**src/rtl/uart_transmitter.sv**
```systemverilog
// UART transmit serializer: takes one word per valid/ready handshake and sends it
// LSB first as a start bit, data bits, an optional parity bit and 1 or 2 stop bits.
module uart_transmitter #(
  parameter int DIV_SIZE  = 16,
  parameter int DATA_UART = 8
) (
  input  logic                 clk_i,
  input  logic                 rstn_i,
  input  logic                 en_i,
  input  logic                 stop_bits_i,
  input  logic                 parity_bit_i,
  input  logic                 parity_odd_i,
  input  logic [DIV_SIZE-1:0]  baud_div_i,
  input  logic [DATA_UART-1:0] tx_data_i,
  input  logic                 tx_valid_i,
  output logic                 tx_ready_o,
  output logic                 tx_busy_o,
  output logic                 tx_o
);

  localparam int CNT_W = (DATA_UART > 2) ? $clog2(DATA_UART) : 1;

  typedef enum logic [2:0] {
    IDLE   = 3'd0,
    START  = 3'd1,
    DATA   = 3'd2,
    PARITY = 3'd3,
    STOP   = 3'd4
  } state_e;

  state_e               state_q, state_d;
  logic [DIV_SIZE-1:0]  cnt_q, cnt_d;
  logic [DIV_SIZE-1:0]  last_q, last_d;      // bit period minus one, latched at accept
  logic [CNT_W-1:0]     bitcnt_q, bitcnt_d;
  logic [DATA_UART-1:0] shift_q, shift_d;
  logic                 par_q, par_d;
  logic                 par_en_q, par_en_d;
  logic                 stop2_q, stop2_d;
  logic                 stop_flag_q, stop_flag_d;
  logic                 tx_q, tx_d;
  logic                 busy_q, busy_d;

  logic bit_end;
  logic accept;

  assign tx_ready_o = (state_q == IDLE) & en_i;
  assign accept     = tx_valid_i & tx_ready_o;
  assign bit_end    = (cnt_q == last_q);
  assign tx_o       = tx_q;
  assign tx_busy_o  = busy_q;

  // NOTE: sequential state uses non-blocking assignments only, so every register
  // samples the values of the previous cycle regardless of statement order.
  always_ff @(posedge clk_i or negedge rstn_i) begin
    if (!rstn_i) begin
      state_q     <= IDLE;
      cnt_q       <= '0;
      last_q      <= '0;
      bitcnt_q    <= '0;
      shift_q     <= '0;
      par_q       <= 1'b0;
      par_en_q    <= 1'b0;
      stop2_q     <= 1'b0;
      stop_flag_q <= 1'b0;
      tx_q        <= 1'b1;
      busy_q      <= 1'b0;
    end else begin
      state_q     <= state_d;
      cnt_q       <= cnt_d;
      last_q      <= last_d;
      bitcnt_q    <= bitcnt_d;
      shift_q     <= shift_d;
      par_q       <= par_d;
      par_en_q    <= par_en_d;
      stop2_q     <= stop2_d;
      stop_flag_q <= stop_flag_d;
      tx_q        <= tx_d;
      busy_q      <= busy_d;
    end
  end

  // NOTE: every signal driven here gets its hold value first; a path that
  // leaves one unassigned would infer a latch.
  always_comb begin
    state_d     = state_q;
    cnt_d       = cnt_q;
    last_d      = last_q;
    bitcnt_d    = bitcnt_q;
    shift_d     = shift_q;
    par_d       = par_q;
    par_en_d    = par_en_q;
    stop2_d     = stop2_q;
    stop_flag_d = stop_flag_q;
    tx_d        = tx_q;
    busy_d      = busy_q;

    if (state_q != IDLE) begin
      cnt_d = bit_end ? '0 : cnt_q + DIV_SIZE'(1);
    end

    case (state_q)
      IDLE: begin
        tx_d   = 1'b1;
        busy_d = 1'b0;
        if (accept) begin
          state_d     = START;
          cnt_d       = '0;
          // A divisor of zero behaves as one clock per bit.
          last_d      = (baud_div_i == '0) ? '0 : baud_div_i - DIV_SIZE'(1);
          bitcnt_d    = '0;
          shift_d     = tx_data_i;
          par_d       = ^tx_data_i ^ parity_odd_i;
          par_en_d    = parity_bit_i;
          stop2_d     = stop_bits_i;
          stop_flag_d = 1'b0;
          tx_d        = 1'b0;
          busy_d      = 1'b1;
        end
      end

      START: begin
        if (bit_end) begin
          state_d = DATA;
          tx_d    = shift_q[0];
        end
      end

      DATA: begin
        if (bit_end) begin
          shift_d  = shift_q >> 1;
          bitcnt_d = bitcnt_q + CNT_W'(1);
          if (bitcnt_q == CNT_W'(DATA_UART - 1)) begin
            bitcnt_d = '0;
            if (par_en_q) begin
              state_d = PARITY;
              tx_d    = par_q;
            end else begin
              state_d = STOP;
              tx_d    = 1'b1;
            end
          end else begin
            tx_d = shift_q[1];
          end
        end
      end

      PARITY: begin
        if (bit_end) begin
          state_d = STOP;
          tx_d    = 1'b1;
        end
      end

      STOP: begin
        tx_d = 1'b1;
        if (bit_end) begin
          if (stop2_q && !stop_flag_q) begin
            stop_flag_d = 1'b1;
          end else begin
            state_d     = IDLE;
            stop_flag_d = 1'b0;
            busy_d      = 1'b0;
          end
        end
      end

      default: begin
        state_d     = IDLE;
        cnt_d       = '0;
        stop_flag_d = 1'b0;
        tx_d        = 1'b1;
        busy_d      = 1'b0;
      end
    endcase
  end

endmodule

```
**config.mk**
```make
export PLATFORM = asap7
export DESIGN_NAME = uart_transmitter
export DESIGN_NICKNAME = d
export VERILOG_FILES = /design/src/rtl/uart_transmitter.sv
export SDC_FILE = /design/constraint.sdc
export NUM_CORES = 1
export LEC_CHECK = 0
export BUFFER_PORTS_ARGS = -buffer_cell BUFx4_ASAP7_75t_R
export CAP_MARGIN = 20
export CORE_MARGIN = 2
export CORE_UTILIZATION = 55
export CORNER = TC
export CTS_BUF_LIST = BUFx4_ASAP7_75t_R BUFx8_ASAP7_75t_R
export CTS_CLUSTER_DIAMETER = 15
export CTS_CLUSTER_SIZE = 25
export DETAILED_ROUTE_END_ITERATION = 7
export GPL_ROUTABILITY_DRIVEN = 0
export PLACE_DENSITY = 0.84
export SLEW_MARGIN = 40
export SYNTH_ARGS = -nofsm -noshare
export SYNTH_HDL_FRONTEND = slang
export SYNTH_SLANG_ARGS = --single-unit
export TNS_END_PERCENT = 30
```
**constraint.sdc**
```tcl
# times in ps, capacitances in fF
create_clock -name clk_i -period 335 [get_ports clk_i]
set_input_delay 67 -clock clk_i [delete_from_list [all_inputs] [get_ports clk_i]]
set_output_delay 67 -clock clk_i [all_outputs]
set_load 10 [all_outputs]
```
**asap7_excerpts/config.mk**
```make
# Excerpt of asap7/config.mk
# A value set with ?= is a default, which the design's own settings replace.
export DONT_USE_CELLS          = *x1p*_ASAP7* *xp*_ASAP7*
export DONT_USE_CELLS          += SDF* ICG*
export IO_PLACER_H             ?= M4
export IO_PLACER_V             ?= M5
export MIN_ROUTING_LAYER       ?= M2
export MIN_CLK_ROUTING_LAYER   ?= M4
export MAX_ROUTING_LAYER       ?= M7
```
**asap7_excerpts/tech.lef**
```lef
# Excerpt of asap7/lef/asap7_tech_1x_201209.lef
LAYER M1
  TYPE ROUTING ;
  DIRECTION VERTICAL ;
  PITCH 0.036 ;
  WIDTH 0.018 ;
END M1
LAYER M2
  TYPE ROUTING ;
  DIRECTION HORIZONTAL ;
  WIDTH 0.018 ;
  PITCH 0.045 0.036 ;
END M2
LAYER M3
  TYPE ROUTING ;
  DIRECTION VERTICAL ;
  PITCH 0.036 ;
  WIDTH 0.018 ;
END M3
LAYER M4
  TYPE ROUTING ;
  DIRECTION HORIZONTAL ;
  PITCH 0.048 ;
  WIDTH 0.024 ;
END M4
LAYER M5
  TYPE ROUTING ;
  DIRECTION VERTICAL ;
  PITCH 0.048 ;
  WIDTH 0.024 ;
END M5
LAYER M6
  TYPE ROUTING ;
  DIRECTION HORIZONTAL ;
  PITCH 0.064 ;
  WIDTH 0.032 ;
END M6
LAYER M7
  TYPE ROUTING ;
  DIRECTION VERTICAL ;
  PITCH 0.064 ;
  WIDTH 0.032 ;
  TYPE ROUTING ;
  DIRECTION VERTICAL ;
END M7
# Excerpt of asap7/lef/asap7sc7p5t_28_R_1x_220121a.lef
SITE asap7sc7p5t
  CLASS CORE ;
  SIZE 0.054 BY 0.270 ;
END asap7sc7p5t
```
**asap7_excerpts/setRC.tcl**
```tcl
# Excerpt of asap7/setRC.tcl
# Resistance in kohm and capacitance in fF, per um of wire. Final timing uses extracted values instead.
set_layer_rc -layer M2 -resistance 4.62311E-02 -capacitance 1.84542E-01
set_layer_rc -layer M3 -resistance 3.63251E-02 -capacitance 1.53955E-01
set_layer_rc -layer M4 -resistance 2.03083E-02 -capacitance 1.89434E-01
set_layer_rc -layer M5 -resistance 1.93005E-02 -capacitance 1.71593E-01
set_layer_rc -layer M6 -resistance 1.18619E-02 -capacitance 1.76146E-01
set_layer_rc -layer M7 -resistance 1.25311E-02 -capacitance 1.47030E-01
set_wire_rc -signal -resistance 3.23151E-02 -capacitance 1.73323E-01
set_wire_rc -clock -resistance 5.13971E-02 -capacitance 1.44549E-01
```
**asap7_excerpts/cells.lib**
```liberty
/* An excerpt, not the whole library; the values are those that the flow read. It holds, for a
   selection of cell families, the type with the most total area after synthesis (run 1). It also
   covers part of the worst setup path after synthesis (run 1). Some of that path's arcs have their
   delay table, with only the index points near the path's slews and loads. Of an arc's conditions,
   only those that set its delay on the path are kept. Units and nominal conditions, the same in
   each file, are given once. Other cells, attributes and tables are omitted. */
/* asap7/lib/NLDM/asap7sc7p5t_AO_RVT_TT_nldm_211120.lib.gz */
library (asap7sc7p5t_AO_RVT_TT_nldm_211120) {
  delay_model : table_lookup;
  capacitive_load_unit (1,ff);
  leakage_power_unit : "1pW";
  time_unit : "1ps";
  voltage_unit : "1V";
  input_threshold_pct_fall : 50;
  input_threshold_pct_rise : 50;
  nom_temperature : 25;
  nom_voltage : 0.7;
  output_threshold_pct_fall : 50;
  output_threshold_pct_rise : 50;
  slew_lower_threshold_pct_fall : 10;
  slew_lower_threshold_pct_rise : 10;
  slew_upper_threshold_pct_fall : 90;
  slew_upper_threshold_pct_rise : 90;
  operating_conditions (PVT_0P7V_25C) {
    process : 1;
    temperature : 25;
    voltage : 0.7;
  }
  cell (AO21x1_ASAP7_75t_R) {
    area : 0.08748;
    leakage_power () {
      value : 121.333;
    }
    pin (Y) {
      direction : output;
      function : "(A1 * A2) + (B)";
    }
    pin (A1) {
      direction : input;
      capacitance : 0.556025;
    }
    pin (A2) {
      direction : input;
      capacitance : 0.57002;
    }
    pin (B) {
      direction : input;
      capacitance : 0.570737;
    }
  }
}
/* asap7/lib/NLDM/asap7sc7p5t_SEQ_RVT_TT_nldm_220123.lib */
library (asap7sc7p5t_SEQ_RVT_TT_nldm_220123) {
  lu_table_template (delay_template_7x7) {
    variable_1 : input_net_transition;
    variable_2 : total_output_net_capacitance;
  }
  cell (DFFASRHQNx1_ASAP7_75t_R) {
    area : 0.37908;
    leakage_power () {
      value : 288.555;
    }
    pin (QN) {
      direction : output;
      function : "IQN";
      timing () {
        related_pin : "CLK";
        timing_sense : non_unate;
        timing_type : rising_edge;
        cell_fall (delay_template_7x7) {
          index_1 ("5, 10");
          index_2 ("2.88, 5.76");
          values ( \
            "67.2161, 80.6453", \
            "68.9454, 82.3745" \
          );
        }
      }
    }
    pin (CLK) {
      direction : input;
      capacitance : 0.462899;
    }
    pin (D) {
      direction : input;
      capacitance : 0.561679;
    }
    pin (RESETN) {
      direction : input;
      capacitance : 0.73979;
    }
    pin (SETN) {
      direction : input;
      capacitance : 1.07945;
    }
    ff (IQN,IQNN) {
      clear : "!SETN";
      clocked_on : "CLK";
      next_state : "!D";
      preset : "!RESETN";
    }
  }
}
/* asap7/lib/NLDM/asap7sc7p5t_SIMPLE_RVT_TT_nldm_211120.lib.gz */
library (asap7sc7p5t_SIMPLE_RVT_TT_nldm_211120) {
  lu_table_template (delay_template_7x7_x1) {
    variable_1 : input_net_transition;
    variable_2 : total_output_net_capacitance;
  }
  cell (AND2x2_ASAP7_75t_R) {
    area : 0.08748;
    pin (Y) {
      direction : output;
      function : "(A * B)";
      timing () {
        related_pin : "B";
        timing_sense : positive_unate;
        timing_type : combinational;
        cell_rise (delay_template_7x7_x1) {
          index_1 ("5, 10, 20");
          index_2 ("1.44, 2.88");
          values ( \
            "19.3874, 22.9997", \
            "21.042, 24.6474", \
            "24.0901, 27.6689" \
          );
        }
      }
    }
    pin (A) {
      direction : input;
      capacitance : 0.483326;
    }
    pin (B) {
      direction : input;
      capacitance : 0.526322;
    }
  }
  cell (AND3x1_ASAP7_75t_R) {
    area : 0.08748;
    leakage_power () {
      value : 100.76;
    }
    pin (Y) {
      direction : output;
      function : "(A * B * C)";
    }
    pin (A) {
      direction : input;
      capacitance : 0.589755;
    }
    pin (B) {
      direction : input;
      capacitance : 0.553015;
    }
    pin (C) {
      direction : input;
      capacitance : 0.55229;
    }
  }
  cell (NAND2x1_ASAP7_75t_R) {
    area : 0.08748;
    leakage_power () {
      value : 91.2355;
    }
    pin (Y) {
      direction : output;
      function : "(!A) + (!B)";
    }
    pin (A) {
      direction : input;
      capacitance : 0.990183;
    }
    pin (B) {
      direction : input;
      capacitance : 0.990331;
    }
  }
  cell (OR3x1_ASAP7_75t_R) {
    area : 0.08748;
    pin (Y) {
      direction : output;
      function : "(A) + (B) + (C)";
      timing () {
        related_pin : "C";
        timing_sense : positive_unate;
        timing_type : combinational;
        cell_fall (delay_template_7x7_x1) {
          index_1 ("20, 40, 80, 160");
          index_2 ("1.44, 2.88");
          values ( \
            "34.7543, 40.6799", \
            "38.4776, 44.4442", \
            "43.9123, 50.0861", \
            "51.9898, 58.5046" \
          );
        }
      }
    }
    pin (A) {
      direction : input;
      capacitance : 0.591509;
    }
    pin (B) {
      direction : input;
      capacitance : 0.553062;
    }
    pin (C) {
      direction : input;
      capacitance : 0.553348;
    }
  }
  cell (OR5x1_ASAP7_75t_R) {
    area : 0.11664;
    pin (Y) {
      direction : output;
      function : "(A) + (B) + (C) + (D) + (E)";
      timing () {
        related_pin : "D";
        timing_sense : positive_unate;
        timing_type : combinational;
        cell_fall (delay_template_7x7_x1) {
          index_1 ("10, 20");
          index_2 ("2.88, 5.76, 11.52");
          values ( \
            "57.6235, 69.4994, 90.048", \
            "59.6515, 71.5095, 92.0576" \
          );
        }
      }
      timing () {
        related_pin : "E";
        timing_sense : positive_unate;
        timing_type : combinational;
        cell_fall (delay_template_7x7_x1) {
          index_1 ("10, 20, 40");
          index_2 ("2.88, 5.76, 11.52");
          values ( \
            "58.3369, 70.1981, 90.7104", \
            "60.2208, 72.0801, 92.6114", \
            "63.4548, 75.3126, 95.836" \
          );
        }
      }
    }
    pin (A) {
      direction : input;
      capacitance : 0.516661;
    }
    pin (B) {
      direction : input;
      capacitance : 0.469667;
    }
    pin (C) {
      direction : input;
      capacitance : 0.468006;
    }
    pin (D) {
      direction : input;
      capacitance : 0.468636;
    }
    pin (E) {
      direction : input;
      capacitance : 0.505944;
    }
  }
  cell (XNOR2x2_ASAP7_75t_R) {
    area : 0.16038;
    leakage_power () {
      value : 236.537;
    }
    pin (Y) {
      direction : output;
      function : "(A * B) + (!A * !B)";
    }
    pin (A) {
      direction : input;
      capacitance : 0.972655;
    }
    pin (B) {
      direction : input;
      capacitance : 0.940348;
    }
  }
  cell (XOR2x2_ASAP7_75t_R) {
    area : 0.16038;
    pin (Y) {
      direction : output;
      function : "(A * !B) + (!A * B)";
      timing () {
        related_pin : "B";
        timing_sense : negative_unate;
        timing_type : combinational;
        when : "A";
        cell_rise (delay_template_7x7_x1) {
          index_1 ("10, 20");
          index_2 ("1.44, 2.88");
          values ( \
            "34.2749, 38.0655", \
            "37.7394, 41.5295" \
          );
        }
      }
    }
    pin (A) {
      direction : input;
      capacitance : 0.920837;
    }
    pin (B) {
      direction : input;
      capacitance : 0.972031;
    }
  }
}
```
# Yosys cells after proc, flatten, opt, wreduce, memory -nomap -nowiden
# Cells that the tools add are included.
# op_classes
add_sub_neg	3
n_eq_ne	13
n_reduce_logical	15
bitwise	4
n_mux	36
# op_table
operator	n
16-bit 2-to-1 mux	4
3-bit 2-to-1 mux	11
16-bit case mux with 2 select lines	1
16-bit by 1-bit adder with 16-bit output (second input constant)	1
16-bit equality test	1
16-bit zero test	1
8-bit 2-to-1 mux	2
8-bit case mux with 2 select lines	1
16-bit by 1-bit subtractor with 16-bit output (second input constant)	1
3-bit case mux with 5 select lines	1
2-bit != test (second input constant)	7
1-bit 2-to-1 mux	12
3-bit AND reduction	4
8-bit XOR reduction	1
7-bit AND reduction	1
3-bit by 2-bit equality test with 1-bit output (second input constant)	2
3-bit equality test (second input constant)	2
1-bit case mux with 3 select lines	2
3-bit case mux with 2 select lines	1
1-bit case mux with 4 select lines	1
4-bit OR reduction	1
3-bit by 1-bit adder with 3-bit output (second input constant)	1
3-bit by 1-bit equality test with 1-bit output (second input constant)	1
3-bit zero test	1
other kinds (9)	10
# word_totals
output_inout_bits	3
input_bits	31
register_bits	52
word_cells	82

# Logic depth before layout (Yosys ltp)
# Gate-level depths: netlist (run 1).
# logic_depth
word_depth	5
depth_mapped	7
ltp_nobuf	6

# Worst setup path after synthesis (run 1)
# OpenSTA, ideal clock, no wires.
# synth_timing
path_type	flip-flop to flip-flop
start	register cnt_q[0]
end	register cnt_q[15]
setup_time_ps	18.8
path_stages_with_launch	7
n_path_buf	0
synth_period_minus_slack_ps	346.0
required_ps	316.2
t_arrival_ps	327.2
setup_slack_ps	-11.0
path_cell_list	DFFASRHQNx1 -> OR3x1 -> OR5x1 -> OR5x1 -> OR3x1 -> XOR2x2 -> AND2x2
# synth_via
elab_chain_len	5
word_cells_on_any_way	6
classes_between	add/sub: 1; eq/ne: 1; mux: 4
# synth_rtl
item	line_no	text
start, declared	32	logic [DIV_SIZE-1:0] cnt_q, cnt_d;
start signal, assigned	69	cnt_q <= cnt_d;
16-bit by 1-bit adder with 16-bit output or 16-bit equality test (tied branches)	98, 48	
16-bit 2-to-1 mux (*)	98	cnt_d = bit_end ? '0 : cnt_q + DIV_SIZE'(1);
16-bit 2-to-1 mux (*)	97	if (state_q != IDLE) begin
16-bit 2-to-1 mux	105	if (accept) begin
16-bit case mux with 2 select lines (*)	101	case (state_q)
named net cnt_d[15]	32	
# Mark *: on every way through the listed nets, which the timed path passes. The rest lies on a longest branch.
# A chain may end at the register's enable or synchronous reset.

# Worst setup path in the final report (run 1)
# layout_timing
start	register cnt_q[1]
end	register cnt_q[15]
# Same word-level chain as after synthesis.

# Cells and area after synthesis (run 1), for the excerpt's cell types
# synth_cell_usage
cell	n	area_um2
DFFASRHQNx1	52	19.712
XNOR2x2	27	4.330
AND3x1	25	2.187
NAND2x1	22	1.925
AO21x1	21	1.837
OR3x1	21	1.837
XOR2x2	9	1.443
AND2x2	15	1.312
OR5x1	2	0.233
types not in the excerpt (21)	128	12.247
total	322	47.064

# Worst setup path after synthesis (run 1), arc by arc
# OpenSTA, ideal clock, no wires.
# synth_launch
path_type	flip-flop to flip-flop
launch_clk_at_ps	0.0
# synth_path_arcs
cell	pins	edge_in_out	in_slew_ps	fanout	output_load_fF	cell_delay_ps	t_out_ps
DFFASRHQNx1	CLK->QN	rise->fall	0.0	6	4.61	73.5	73.5
OR3x1	C->Y	fall->fall	49.1	3	1.54	40.1	113.7
OR5x1	D->Y	fall->fall	18.1	5	3.11	60.2	173.9
OR5x1	E->Y	fall->fall	33.1	4	3.01	62.9	236.8
OR3x1	C->Y	fall->fall	32.5	2	1.51	37.4	274.1
XOR2x2	B->Y	fall->rise	17.8	1	0.53	34.6	308.7
AND2x2	B->Y	rise->rise	9.0	1	0.56	18.5	327.2
# synth_path_end
t_arrival_ps	327.2
required_ps	316.2
setup_slack_ps	-11.0

==> results of run 1 <==
==> per-layer routing <==
metal	vias up	GRT usage [%]	part of all wire, %	wire length [µm]
M7	-	0	0	0
M6	0	0	0	0
M5	0	1.53	2.5	22
M4	19	1.69	11	92
M3	197	11.9	49	426
M2	1808	14.2	38	333
M1	1290	-	-	-
==> cell type report <==
cell class / count / area, µm²
Multi-Input combinational cell: 228 / 25.1
Fill cell: 435 / 24.9
Sequential cell: 52 / 19.7
Timing Repair Buffer: 61 / 5.88
Tie cell: 52 / 2.27
Tap cell: 66 / 1.92
Inverter: 30 / 1.31
Clock buffer: 6 / 0.612
Clock inverter: 1 / 0.0583
==> stage by stage <==
| step | power (mW) | hold WS, ps | worst slack [ps] |
|---|---|---|---|
| 6_report | 0.674 | 29.2 | 10.6 |
| 5_1_grt | 0.697 | 32.2 | 5.98 |
| 4_1_cts | 0.675 | 31.1 | 4.03 |
| 3_5_place_dp | 0.588 | 57.2 | -11.6 |
| 3_3_place_gp | 0.581 | 56.2 | -7.08 |
| 2_1_floorplan | 0.524 | 40.3 | -3.58 |
==> timing repair <==
item	4_1_cts	5_1_grt
resized for setup	0	1
hold endpoints to repair	0	0
pin swaps	1	0
setup buffers	1	0
endpoints found under the setup margin	4	3
==> worst max-delay path, cell delays in order (launching register included) <==
cell,delay [ps]
DFFASRHQNx1,78
OR3x1,43
OR5x1,53
OR5x1,44
OR3x1,36
XOR2x2,36
AND2x2,19
==> kinds of logic after synthesis <==
family | after synthesis | synth area share, %
XOR/XNOR | 36 | 12.3
other | 1 | 0.0929
flip-flops | 52 | 41.9
buffers and inverters | 41 | 4.68
AND/OR/NAND/NOR | 124 | 24.8
AO/OA/AOI/OAI | 68 | 16.2
==> sequential cells by signal, indices dropped and copies added, names as in the netlist <==
| name | flops |
|---|---|
| shift_q | 8 |
| cnt_q | 16 |
| par_q | 1 |
| stop2_q | 1 |
| last_q | 16 |
| stop_flag_q | 1 |
| par_en_q | 1 |
| bitcnt_q | 3 |
| state_q | 3 |
| tx_o | 1 |
| tx_busy_o | 1 |
==> worst paths after layout <==
| path | to | startpoint | cells past startpoint |
|---|---|---|---|
| setup / recovery | cnt_q[15] | cnt_q[1] | 6 |
| hold / removal | cnt_q[14] | rstn_i | 1 |
| setup reg to reg | cnt_q[15] | cnt_q[1] | 6 |
| hold reg to reg | shift_q[6] | shift_q[6] | 1 |
| max in group asynchronous | tx_o | rstn_i | 1 |
| min in group clk_i | shift_q[4] | tx_data_i[4] | 3 |
==> power groups by stage <==
stage	clock network, mW	registers [mW]	logic [mW]
after floorplan	0	0.293	0.231
after global placement	0	0.292	0.289
after detailed placement	0	0.294	0.294
after CTS	0.0873	0.290	0.298
after global routing	0.0920	0.294	0.311
final	0.0868	0.289	0.298
==> cell usage in the layout, fill, tap and decap left out <==
cell type	netlist	routed
AND5x2	2	2
AO32x2	0	1
OA211x2	6	6
INVx2	0	1
INVx1	30	30
OR3x1	21	21
OAI22x1	12	12
OR5x1	2	2
AO21x1	21	21
XNOR2x2	27	27
AOI21x1	9	9
BUFx6f	1	1
NOR2x1	7	7
AO32x1	4	3
AND5x1	4	4
BUFx3	1	27
OR4x1	4	4
AO22x1	2	2
AND2x2	15	15
AO21x2	2	2
AND3x1	25	25
OAI21x1	7	7
BUFx4	0	39
NAND2x1	22	22
AND3x2	1	1
TIEHIx1	1	52
XOR2x2	9	9
OA21x2	4	4
AO221x1	1	1
AND4x1	13	13
OR2x2	8	8
DFFASRHQNx1	52	52
==> flow_summary.ini, run 1 <==
[final_layout]
final_nets = 461
final_util_pct = 69.6
diodes = 0
final_cells = 496
syn2layout_area_growth_pct = 20.9
fin_area_um2 = 56.9
drive_gt1_share_pct = 33.3

[pwr]
pwr-share-clk_pct = 12.9
irDropWorstVdd_uv = 4280
p_int_mw = 0.437
seqPwrFrac_pct = 42.9
swShare_pct = 35.1
p_leak_nw = 41.4
switchingPower_mw = 0.237
power_density_mw_per_mm2 = 11800
comb_power_share_pct = 44.2

[yosys]
synth_warnings = 1
async_flop_share_pct = 100
ys_types = 30
synth-main-ff-cell = DFFASRHQNx1
synth.area.top_cells = DFFASRHQNx1 42%, XNOR2x2 9.2%, AND3x1 4.6%, NAND2x1 4.1%, AO21x1 3.9%
netlist_instances = 322
synth_top_area_cell = DFFASRHQNx1
avgSynthCellArea_um2 = 0.146
synth-seq-cells = 52
synth_common_cells = 52 x DFFASRHQNx1, 30 x INVx1, 27 x XNOR2x2
yosys.area.top_type_share_pct = 41.9
yosysMostFrequentCell = DFFASRHQNx1
synth_area_um2 = 47.1
synth-seq-area-share_pct = 41.9

[sta]
slew_violations = 0
tightest_slew_ps = 126
min_period_ps = 324
clock_skew_ps = 4.20
hold_viol = 0
grt_setup_unrepaired = no
min_period_over_period_pct = 96.8
timing.fmax_mhz = 3080
setup-tns-final_ps = 0
finalSetupViolations = 0
max-slew-margin-rel_pct = 60.6

[detailed_routing]
vias = 3314
firstDrtPassIters = 4
antenna_left = 0
wl_per_cell_um = 1.76
vias_per_cell = 6.68
drcViolationCount = 0
dr.first_iter.drc_count = 112
wl_um = 874

[cts]
clk_latency_ps = 58
cts_buffer_depth = 2
htreeDepth = 2
clkSinkCount = 52
cts_tree = done
cts_root_buf = BUFx4
clk_pin_slew_ps = 26
cts_made_buffers = 5
ctsHoldBuffers = 0

[setup_path]
crit_required_ps = 376
start_kind = flop
worst_setup_path_end_kind = flop
critical_path_class = flop to flop
r2r_setup_slack_ps = 11
crit_fanout = 4
arrival_ps = 366

[floorplan]
num_rows = 33
die_h_um = 13.3
coreArea_um2 = 81.8
initial_utilization_pct = 57.5
die_w_um = 13.3
top_level_ports = 34
dieArea_um2 = 176

[outcome]
status = finished, final reports clean

[global_route]
grt_max_degree = 53
track_usage_pct = 6.02
grt_pass1_wl_mm = 1.44
grt-ovfl-total = 0
grt_pass1_vias = 3048

[placed_design]
place_area_um2 = 56.1
hpwl_um = 691
dp.cells = 488
port_buffers = 33

[job]
drv_cap = 0

[min_path]
hp-class = input pin to async pin
No activity file was read; power rests on OpenSTA's default activity.
==> inputs of run 2 (changes only) <==
- PLACE_DENSITY: 0.84 -> unset
- PLACE_DENSITY_LB_ADDON: unset -> 0.1
==> run 2 against run 1 <==
Via count fell by 0.45%; combinational power is 2% higher; clock skew grew 0.73 ps; first-iteration DRC count decreased by 0.89%; critical path depth increased by 1; global-route usage grew 0.17 points; cell count up 0.81%; critical endpoint is now bitcnt_q[2]; highest routed layer unchanged.
==> flow_summary.ini, run 2 (same netlist as run 1, synthesis figures left out) <==
[final_layout]
final_nets = 464
syn2layout_area_growth_pct = 21.7
diodes = 0
num-fill-cells = 452
top_regs = cnt_q (16), last_q (16), shift_q (8)
final_cell_mix = 52 x DFFASRHQNx1, 52 x TIEHIx1, 38 x BUFx4, 30 x INVx1, 29 x BUFx3
drive_gt1_share_pct = 33.9
final_util_pct = 70.0
fin_area_um2 = 57.3

[setup_path]
crit_required_ps = 376
start_kind = flop
crit_fanout = 10
critical_path_class = flop to flop
timing.rr.end = bitcnt_q[2]
worst_setup_path_end_kind = flop
reg2reg_from = cnt_q[5]
r2r_setup_slack_ps = 11
arrival_ps = 365
critical_path.max_stage_delay_ps = 65
path_cells = BUFx3, XNOR2x2, AND4x1, AND5x2, AND2x2, AND5x1, AO221x1
r2r_cells = 7
slowest_stage = DFFASRHQNx1

[pwr]
p_total_mw = 0.681
power_density_mw_per_mm2 = 11900
irDropWorstVdd_uv = 4720
p_leak_nw = 42.1

[floorplan]
dieArea_um2 = 176
num_rows = 33
coreArea_um2 = 81.8
die_w_um = 13.3
die_h_um = 13.3
initial_utilization_pct = 57.5
top_level_ports = 34

[cts]
clkSinkCount = 52
clk_latency_ps = 59
ctsHoldBuffers = 0
htreeDepth = 2
cts_made_buffers = 5
cts_root_buf = BUFx4
cts_buffer_depth = 2
cts_tree = done
clk_pin_slew_ps = 30

[sta]
slew_violations = 0
grt_setup_unrepaired = no
layout_setup_ws_ps = 10.9
tightest_slew_ps = 134
timing.fmax_mhz = 3090
min_period_over_period_pct = 96.7
clock_skew_ps = 4.93
setup-tns-final_ps = 0
min_period_ps = 324
max-slew-margin-rel_pct = 58.0
hold_viol = 0
finalSetupViolations = 0

[outcome]
status = finished, final reports clean

[detailed_routing]
drcViolationCount = 0
firstDrtPassIters = 2
wl_per_cell_um = 1.75
dr.first_iter.drc_count = 111
wl_m3_um = 404
antenna_left = 0
wl_um = 875
vias_per_cell = 6.60
dr_wl_m4_um = 81
vias = 3299
wl_m2_um = 371

[job]
drv_cap = 0

[placed_design]
hpwl_um = 696
port_buffers = 33
place_area_um2 = 56.3
post-place-ws_ps = -8.56

[global_route]
grt_pass1_wl_mm = 1.48
grt_max_degree = 53
grt-ovfl-total = 0
track_usage_pct = 6.18
grt_pass1_vias = 3109

[min_path]
hp-class = input pin to async pin
## run 2: routing by layer
| metal | vias to the layer above | GRT usage (%) | share of wire (%) |
|---|---|---|---|
| M1 | 1296 | - | - |
| M2 | 1809 | 15.4 | 42 |
| M3 | 171 | 11.5 | 46 |
| M4 | 23 | 1.92 | 9.3 |
| M5 | 0 | 1.37 | 2.1 |
| M6 | 0 | 0 | 0 |
| M7 | - | 0 | 0 |
## run 2: per-stage QoR
stage	hold WS, ps	std cells
CTS	28.6	500
global placement	57.2	490
floorplan	40.3	373
finish	24.8	500
global route	28.5	500
detailed placement	57.2	490
## run 2: worst max path at each step
stage             startpoint           to  cells after the start  slack [ps]
4_1_cts             cnt_q[5]    cnt_q[15]                      7           2
3_5_place_dp   baud_div_i[3]    last_q[4]                      7          -9
3_3_place_gp   baud_div_i[3]    last_q[2]                      7          -5
5_1_grt             cnt_q[1]    cnt_q[15]                      6           6
6_report            cnt_q[5]  bitcnt_q[2]                      7          11
2_1_floorplan       cnt_q[0]    cnt_q[15]                      6          -4
## run 2: repair_timing
action,CTS,global route
endpoints found under the setup margin,7,3
pin swaps,1,0
setup buffers,2,0
gates resized for setup,0,1
## run 2: final cells by class
type                    instances  area [µm²]  area share (%)
multi-input cells             228        25.1            43.9
flip-flops and latches         52        19.7            34.4
repair buffers                 64        6.20            10.8
tie cells                      52        2.27            3.97
well taps                      66        1.92            3.36
inverters                      30        1.31            2.29
clock buffers                   5       0.510           0.891
clock inverters                 3       0.219           0.382
## run 2: where the power goes
part / switching (mW) / leakage, nW / internal [mW]
Sequential: 0.0473 / 8.64 / 0.241
Combinational: 0.137 / 32.6 / 0.166
Clock: 0.0579 / 0.827 / 0.0307
Total: 0.242 / 42.1 / 0.438
## run 2: worst max-delay path, delay by kind of cell (launching register included)
kind / cells / cell delay [ps]
xor gates and xnor gates: 1 / 29
DFF: 1 / 65
buffers and inverters: 1 / 26
AOI/OAI and AO/OA: 1 / 23
and+or+nand+nor: 4 / 159
==> inputs of run 3 (changes only) <==
- CORE_UTILIZATION: 55 -> 54
- CTS_BUF_LIST: BUFx4_ASAP7_75t_R BUFx8_ASAP7_75t_R -> unset
==> run 3 against run 2 <==
Sequential share of layout area rose by 0.11 points; global-route usage fell by 0.29 points; via count rose by 1.4%; largest cell class unchanged; largest power group unchanged.
==> flow_summary.ini, run 3 (same netlist as run 1, synthesis figures left out) <==
[floorplan]
dieArea_um2 = 178
coreArea_um2 = 82.3
die_h_um = 13.3
initial_utilization_pct = 57.2
die_w_um = 13.3
num_rows = 33
top_level_ports = 34

[sta]
grt_setup_unrepaired = no
max-slew-margin-rel_pct = 57.5
hold_viol = 0
layout_setup_ws_ps = 12.1
clock_skew_ps = 6.11
tightest_slew_ps = 136
finalSetupViolations = 0
min_period_ps = 323
slew_violations = 0
timing.fmax_mhz = 3100
min_period_over_period_pct = 96.4

[cts]
cts_buffer_depth = 2
cts_tree = done
cts_root_buf = BUFx2
clk_pin_slew_ps = 45
htreeDepth = 2
clk_latency_ps = 58
cts_made_buffers = 5
clkSinkCount = 52
ctsHoldBuffers = 0

[setup_path]
path_cells = BUFx3, XNOR2x2, AND4x1, AND5x2, NAND2x1, BUFx3, NAND2x1, AO32x1
critPathTopFamily = simple AND/OR/NAND/NOR gates
arrival_ps = 364
r2r_cells = 8
timing.rr.end = state_q[0]
r2r_setup_slack_ps = 12
worst-path-buf-inv = 2
reg2reg_from = cnt_q[5]
crit_start = cnt_q[5]
crit_required_ps = 376
worst_setup_path_end_kind = flop
setup.worst_path.end = state_q[0]
cp.depth = 8
crit_fanout = 12
critical_path.max_stage_delay_ps = 69
critical_path_class = flop to flop
slowest_stage = DFFASRHQNx1
start_kind = flop

[global_route]
grt-ovfl-total = 0
grt_pass1_wl_mm = 1.41
track_usage_pct = 5.89
grt_max_degree = 53
grt_pass1_vias = 2988

[detailed_routing]
antenna_left = 0
firstDrtPassIters = 4
wl_per_cell_um = 1.71
drcViolationCount = 0
vias_per_cell = 6.70
dr.first_iter.drc_count = 125
wl_um = 851
vias = 3345

[final_layout]
diodes = 0
final_cell_mix = 52 x DFFASRHQNx1, 52 x TIEHIx1, 33 x BUFx4, 30 x INVx1, 29 x BUFx3
final_util_pct = 69.4
final_nets = 463
drive_gt1_share_pct = 33.7
syn2layout_area_growth_pct = 21.3
top_regs = cnt_q (16), last_q (16), shift_q (8)

[min_path]
hp-class = input pin to async pin

[placed_design]
post-place-ws_ps = -2.95
port_buffers = 33
hpwl_um = 676

[outcome]
status = finished, final reports clean

[pwr]
p_leak_nw = 41.6
power_density_mw_per_mm2 = 11800
irDropWorstVdd_uv = 3850

[job]
drv_cap = 0
==> run 3: final cells by class <==
type | count | area [µm²]
clock buffers | 8 | 0.685
well taps | 66 | 1.92
tie cells | 52 | 2.27
multi-input cells | 228 | 25.1
fillers | 437 | 25.2
repair buffers | 63 | 6.05
flip-flops and latches | 52 | 19.7
inverters | 30 | 1.31
==> run 3: routing by layer <==
layer  routed length [µm]  GRT usage (%)  vias to the layer above  part of all wire (%)
M5                     28           1.72                        0                   3.3
M4                     90           2.08                       29                    11
M3                    393           10.9                      209                    46
M6                      0              0                        0                     0
M1                      -              -                     1294                     -
M2                    338           14.2                     1813                    40
M7                      0              0                        -                     0
==> run 3: per-stage QoR <==
step / hold slack (ps) / instance area, µm² / power [mW] / std cells / setup TNS (ps)
global placement: 56.5 / 56.2 / 0.585 / 490 / -3.59
global route: 21.9 / 57.1 / 0.695 / 499 / 0
detailed placement: 57.0 / 56.2 / 0.589 / 490 / -5.86
CTS: 25.1 / 57.1 / 0.673 / 499 / 0
floorplan: 40.3 / 49.3 / 0.524 / 373 / -3.58
finish: 19.3 / 57.1 / 0.672 / 499 / 0
==> run 3: report_power, final <==
part	switching (mW)	leakage [nW]	total, mW	internal, mW
combinational	0.135	32.3	0.299	0.164
sequential	0.0466	8.64	0.287	0.240
clock	0.0544	0.716	0.0854	0.0311
==> run 3: worst min path at each step <==
stage                           from    endpoint  slack, ps  cells past startpoint
after floorplan               rstn_i        tx_o         40                      0
after global placement    shift_q[3]  shift_q[3]         56                      1
after detailed placement  shift_q[6]  shift_q[6]         57                      1
after CTS                     rstn_i   cnt_q[13]         25                      1
after global routing          rstn_i   cnt_q[13]         22                      1
final                         rstn_i   cnt_q[13]         19                      1
==> run 3: what timing repair did <==
item / 4_1_cts / 5_1_grt
setup endpoints to repair: 7 / 5
pin swaps: 1 / 0
gates cloned: 0 / 0
setup buffers: 1 / 0
gates resized for setup: 0 / 1
